--- src/rtl/br_write_arbiter.sv ---
// Two-requester arbiter for the BR write port: captures the winner, then issues one write pulse after HOLD_CYCLES.
// Build option: define BR_ARB_ROUND_ROBIN_EN for round-robin arbitration; otherwise req0 has fixed priority.
//
// state  | meaning
// IDLE   | waiting for a request; captured addr/data/selector held from the previous transfer
// SETTLE | winner captured, counting settle cycles
// WRITE  | o_e_write_br high for this one cycle
module br_write_arbiter #(
   parameter int DATA_W      = 32,
   parameter int ADDR_W      = 5,
   parameter int HOLD_CYCLES = 4
) (
   input  logic              clk,
   input  logic              reset,
   input  logic              req0,
   input  logic [ADDR_W-1:0] addr0,
   input  logic [DATA_W-1:0] data0,
   output logic              gnt0,
   input  logic              req1,
   input  logic [ADDR_W-1:0] addr1,
   input  logic [DATA_W-1:0] data1,
   output logic              gnt1,
   output logic              o_e_write_br,
   output logic [ADDR_W-1:0] o_addr_br,
   output logic [DATA_W-1:0] o_data_br,
   output logic              selector_demux,
   output logic              busy
);

   typedef enum logic [1:0] {IDLE, SETTLE, WRITE} state_t;

   localparam logic [3:0] LAST_CNT = 4'(HOLD_CYCLES - 1);

   state_t     state;
   logic [3:0] cnt;
   logic       last;
   logic       win;

`ifdef BR_ARB_ROUND_ROBIN_EN
   // On a tie the requester that did not win last time goes first.
   always_comb begin
      win = req1;
      if (req0 && req1) win = ~last;
   end
`else
   logic rr_last_unused;
   assign rr_last_unused = last;

   always_comb begin
      win = ~req0;
   end
`endif

   always_ff @(posedge clk) begin
      if (reset) begin
         state          <= IDLE;
         cnt            <= 4'd0;
         last           <= 1'b1;
         gnt0           <= 1'b0;
         gnt1           <= 1'b0;
         o_e_write_br   <= 1'b0;
         o_addr_br      <= '0;
         o_data_br      <= '0;
         selector_demux <= 1'b0;
         busy           <= 1'b0;
      end else begin
         gnt0         <= 1'b0;
         gnt1         <= 1'b0;
         o_e_write_br <= 1'b0;
         case (state)
            IDLE: begin
               if (req0 || req1) begin
                  o_addr_br      <= win ? addr1 : addr0;
                  o_data_br      <= win ? data1 : data0;
                  selector_demux <= win;
                  gnt0           <= ~win;
                  gnt1           <= win;
                  last           <= win;
                  cnt            <= 4'd0;
                  busy           <= 1'b1;
                  state          <= SETTLE;
               end
            end
            SETTLE: begin
               cnt <= cnt + 4'd1;
               if (cnt == LAST_CNT) begin
                  o_e_write_br <= 1'b1;
                  state        <= WRITE;
               end
            end
            WRITE: begin
               busy  <= 1'b0;
               state <= IDLE;
            end
            default: state <= IDLE;
         endcase
      end
   end

endmodule
--- config.mk ---
export PLATFORM = asap7
export DESIGN_NAME = br_write_arbiter
export DESIGN_NICKNAME = d
export VERILOG_FILES = /design/src/rtl/br_write_arbiter.sv
export SDC_FILE = /design/constraint.sdc
export NUM_CORES = 1
export LEC_CHECK = 0
export BUFFER_PORTS_ARGS = -buffer_cell BUFx2_ASAP7_75t_R
export CORE_MARGIN = 2
export CORE_UTILIZATION = 49
export CORNER = BC
export CTS_CLUSTER_SIZE = 20
export DETAILED_ROUTE_END_ITERATION = 8
export PLACE_DENSITY = 0.93
export SLEW_MARGIN = 30
export SYNTH_ARGS = -nofsm -noshare
export SYNTH_HDL_FRONTEND = slang
export SYNTH_SLANG_ARGS = --single-unit
export TNS_END_PERCENT = 30
--- constraint.sdc ---
# times in ps, capacitances in fF
create_clock -name clk -period 390 [get_ports clk]
set_input_delay 19.5 -clock clk [delete_from_list [all_inputs] [get_ports clk]]
set_output_delay 19.5 -clock clk [all_outputs]
set_load 2 [all_outputs]
# ---- Word level (Yosys, flattened, before mapping)
# Cells that the tools add are included.
dict set report word_totals {
  wordCells 39
  reg_bits 48
}
dict set report op_classes {
  reduce_logical 10
  addsub 1
  n_eq_ne 5
  mux 10
  n_bitwise 4
}
# operator count
set ops {}
lappend ops {{two-way mux 32 bit} 1}
lappend ops {{one-hot mux 4 bit (2 select lines)} 1}
lappend ops {{AND reduction 2 bit} 4}
lappend ops {{two-way mux 5 bit} 1}
lappend ops {{adder 4 x 1 -> 4 bit, second input constant} 1}
lappend ops {{equality test 4 x 2 -> 1 bit, second input constant} 1}
lappend ops {{two-way mux 2 bit} 2}
lappend ops {{two-way mux 4 bit} 1}
lappend ops {{inequality test 2 bit, second input constant} 2}
lappend ops {{inverter 1 bit} 4}
lappend ops {{one-hot mux 2 bit (2 select lines)} 1}
lappend ops {{nonzero test 2 bit} 2}
lappend ops {{OR reduction 3 bit} 1}
lappend ops {{equality test 2 x 1 -> 1 bit, second input constant} 1}
lappend ops {{equality test 2 bit, second input constant} 1}
lappend ops {{logical NOT 2 bit} 1}
lappend ops {{two-way mux 1 bit} 2}
lappend ops {{one-hot mux 1 bit (2 select lines)} 1}
lappend ops {{OR reduction 2 bit} 1}
lappend ops {{logical OR 1 bit} 1}

# ---- Longest topological paths before layout
dict set report depth {
  depth_word 3
  mapped_depth 6
}

# ---- Worst setup path after synthesis
# OpenSTA, ideal clock, no wires.
dict set report synth_path {
  path_type {register to register}
  start {register state[0]}
  end {register o_addr_br[4]}
  required_time_ps 380.0
  stages_incl_launch_ff 6
  setup_slack_ps 233.4
  synth_period_minus_slack_ps 156.6
  arrival_time_ps 146.6
  setup_time_ps 10.0
  path_buffers 2
  cell_sequence {DFFHQNx1 > AND3x2 > NOR2x2 > BUFx6f > BUFx12f > AO222x2}
}
dict set report synth_between {
  elab_chain_len 2
}
# item line_no
set synth_rtl {}
lappend synth_rtl {{from (decl)} 34} ;# state_t state;
lappend synth_rtl {{from (signal assigned)} 56} ;# state <= IDLE;
lappend synth_rtl {{from (signal assigned)} 81} ;# state <= SETTLE;
lappend synth_rtl {{from (signal assigned)} 88} ;# state <= WRITE;
lappend synth_rtl {{logical NOT 2 bit} 70} ;# case (state)
lappend synth_rtl {{AND reduction 2 bit (no source line)} n/a}
lappend synth_rtl {{to (signal assigned)} 73} ;# o_addr_br <= win ? addr1 : addr0;
lappend synth_rtl {{to (decl)} 24} ;# output logic [ADDR_W-1:0] o_addr_br,
# Every way passes these cells.
# A chain may end at the register's enable or synchronous reset.

# ---- Worst setup path after layout
dict set report layout_path {
  start {register state[1]}
  end {register o_data_br[17]}
}
dict set report layout_between {
  elab_chain_len 2
}
# item line_no
set layout_rtl {}
lappend layout_rtl {{logical NOT 2 bit} 70}
lappend layout_rtl {{AND reduction 2 bit (no source line)} n/a}
lappend layout_rtl {{to (signal assigned)} 74} ;# o_data_br <= win ? data1 : data0;
lappend layout_rtl {{to (decl)} 25} ;# output logic [DATA_W-1:0] o_data_br,
# Every way passes these cells.

==> impl_metrics.toml <==
[synth]
synth_cell_types = 24
yosys.area.top_type = "DFFHQNx1"
synth_cells = 177
yosys.area.top_type_share_pct = 51.3
ys_ff_latch = 48
ys_seq_area_share_pct = 51.3
netlist_top_cells_area = "DFFHQNx1, AO222x2, INVx1"
syn-num-nets = 255
syn_area_um2 = 27.3
yosysWarnings = 1
syn_area_per_cell_um2 = 0.154

[route]
drt-initial-drc-count = 112
drt_wl_total_um = 901
top_layer = "M5"
dr.pass1.iters = 4
dr_total_vias = 2678
ant_nets = 0
drc_errors = 0
vias_per_cell = 6.36
wirelength_m2_um = 302
wl_per_cell_um = 2.14
dr_wl_m4_um = 126
m3_wirelength_um = 393

[global_route]
grt_overflow = 0
grt_pass1_vias = 2609
grt_pass1_wl_mm = 1.36
grtUsageTotal_pct = 8.09
grt_max_degree = 40

[setup_path]
critPathKind = "reg2reg"
worst_ep_arrival_time_ps = 273
cp_max_fo = 39
start_kind = "flop"
critPathCaptureType = "flop"
critPathRequiredTime_ps = 423

[timing]
grt_setup_unrepaired = "false"
layout_min_cycle_time_ps = 240
max_freq_mhz = 4170
fin_crit_sh_pct = 61.5
finalMaxSlewViolations = 0
tns_ps = 0
hold_viol_final = 0
slew_headroom_pct = 38.2
setup_viol = 0
holdWs_ps = 6.13
worst_pin_slew_ps = 198
fin_skew_ps = 3.86

[floorplanning]
start_util_pct = 50.6
rows = 27
core_area_um2 = 53.9
die_w_um = 11.5
io_pins = 120
die-area_um2 = 131
die_h_um = 11.5

[power_and_ir_drop]
intPower_uw = 323
switching_share_pct = 25.3
ir_worst_vdd_mv = 3.06
seqPwrFrac_pct = 48.3
leakage_nw = 24.9
clock_power_share_pct = 27.3
power_density_nw_per_um2 = 10200
power_switching_uw = 110
combPwrFrac_pct = 24.4

[placement]
dp_hpwl_um = 611
gp_congestion = 0.525
portBuffers = 119

[clock_tree]
cts_sinks = 48
cts_setup_buffers = 0
cts_resized = 0
htree_levels = 2
cts_tree = "built"
clockBufferDepth = 2
cts-root-buf = "BUFx2"
clk_pin_slew_ps = 32
insertion_delay_ps = 41
cts_buffers = 5

[finish]
syn_to_final_growth_pct = 55.8
multi_input_area_um2 = 9.58
fillers = 223
drive_above_1_share_pct = 68.9
area.sequential_um2 = 14.0
fin_nets = 444
diodes = 0

[run_status]
status = "complete, no violations"

[job]
cap_violations = 0

[hold_path]
hp-class = "in2reg"
power by group through the flow:
stage               clock network [mW]  logic [mW]  registers, mW
global placement                     0      0.0821          0.216
floorplan                            0      0.0511          0.215
global route                     0.123       0.110          0.210
CTS                              0.118       0.105          0.209
finish                           0.118       0.106          0.209
detailed placement                   0      0.0832          0.216
cell usage in the layout (no fill, tap or decap):
cell      count
BUFx12        2
AND5x1        1
AO32x1        1
NAND3x1       1
NOR2x2        1
OR3x1         3
AO222x2      37
NOR2x1        3
OR2x2         1
OA211x2       1
BUFx2       200
AO21x1        1
AOI211x1      1
AOI21x1       1
OA21x2        7
AND4x1        2
AND3x1        4
AND3x2        1
DFFHQNx1     48
BUFx4f        1
INVx2         1
INVx1        48
AND2x2        1
worst max-delay path: stages, from the launching register on:
cell and delay [ps]:
DFFHQNx1 59, AND5x1 103, AO222x2 39, BUFx2 14
area by class of cell:
| class | instances | area share (%) |
|---|---|---|
| repair buffers | 195 | 33.5 |
| flip-flops and latches | 48 | 33.0 |
| multi-input cells | 67 | 22.6 |
| inverters | 49 | 5.08 |
| well taps | 54 | 3.71 |
| clock buffers | 8 | 2.23 |
synth_stat cells, drive strengths merged:
library cell	count
OR2	1
OR3	3
AOI21	1
AND5	1
BUF	13
AND2	1
DFFHQN	48
AO32	1
AND3	5
NOR2	4
OA211	1
INV	49
AO222	37
AOI211	1
NAND3	1
AO21	1
OA21	7
AND4	2
flip-flops by register name (all words and copies together) (netlist names):
signal and cells:
busy 1, cnt 4, gnt0 1, gnt1 1, o_addr_br 5, o_data_br 32
o_e_write_br 1, selector_demux 1, state 2
timing repair:
item                                    4_1_cts  5_1_grt
endpoints found under the setup margin        0        0
hold endpoints to repair                     38        0
hold buffers                                 76        0
per-layer routing:
layer,track usage [%],vias to the layer above
M1,-,1026
M2,15.2,1366
M3,15.1,228
M4,5.19,58
M5,4.48,0
M6,0,0
M7,0,-
final timing paths:
check,slack (ps),end,depth (start not counted),from
setup / recovery,150,o_data_br[17],3,state[1]
hold reg to reg,47,selector_demux,2,selector_demux
hold / removal,6,o_data_br[25],3,data1[25]
setup reg to reg,150,o_data_br[17],3,state[1]
kinds of logic (layout without fill, tap and decap cells):
logic type | Yosys count | in the layout | share of synthesized area [%]
compound gates | 49 | 49 | 28.6
flops | 48 | 48 | 51.3
buf+inv | 62 | 252 | 13.5
simple gates | 18 | 18 | 6.52
per-stage QoR:
step | util (%) | total power, mW | instance area (um^2) | worst slack (ps) | instances
after floorplan | - | 0.266 | 27.3 | 233 | 177
after global placement | 66.7 | 0.298 | 36.0 | 176 | 337
after detailed placement | 66.7 | 0.299 | 36.0 | 174 | 337
after CTS | 78.8 | 0.432 | 42.5 | 160 | 421
after global routing | 78.8 | 0.442 | 42.5 | 148 | 421
final | 78.8 | 0.433 | 42.5 | 150 | 421
Note: power is estimated with default switching activity, not from simulation.
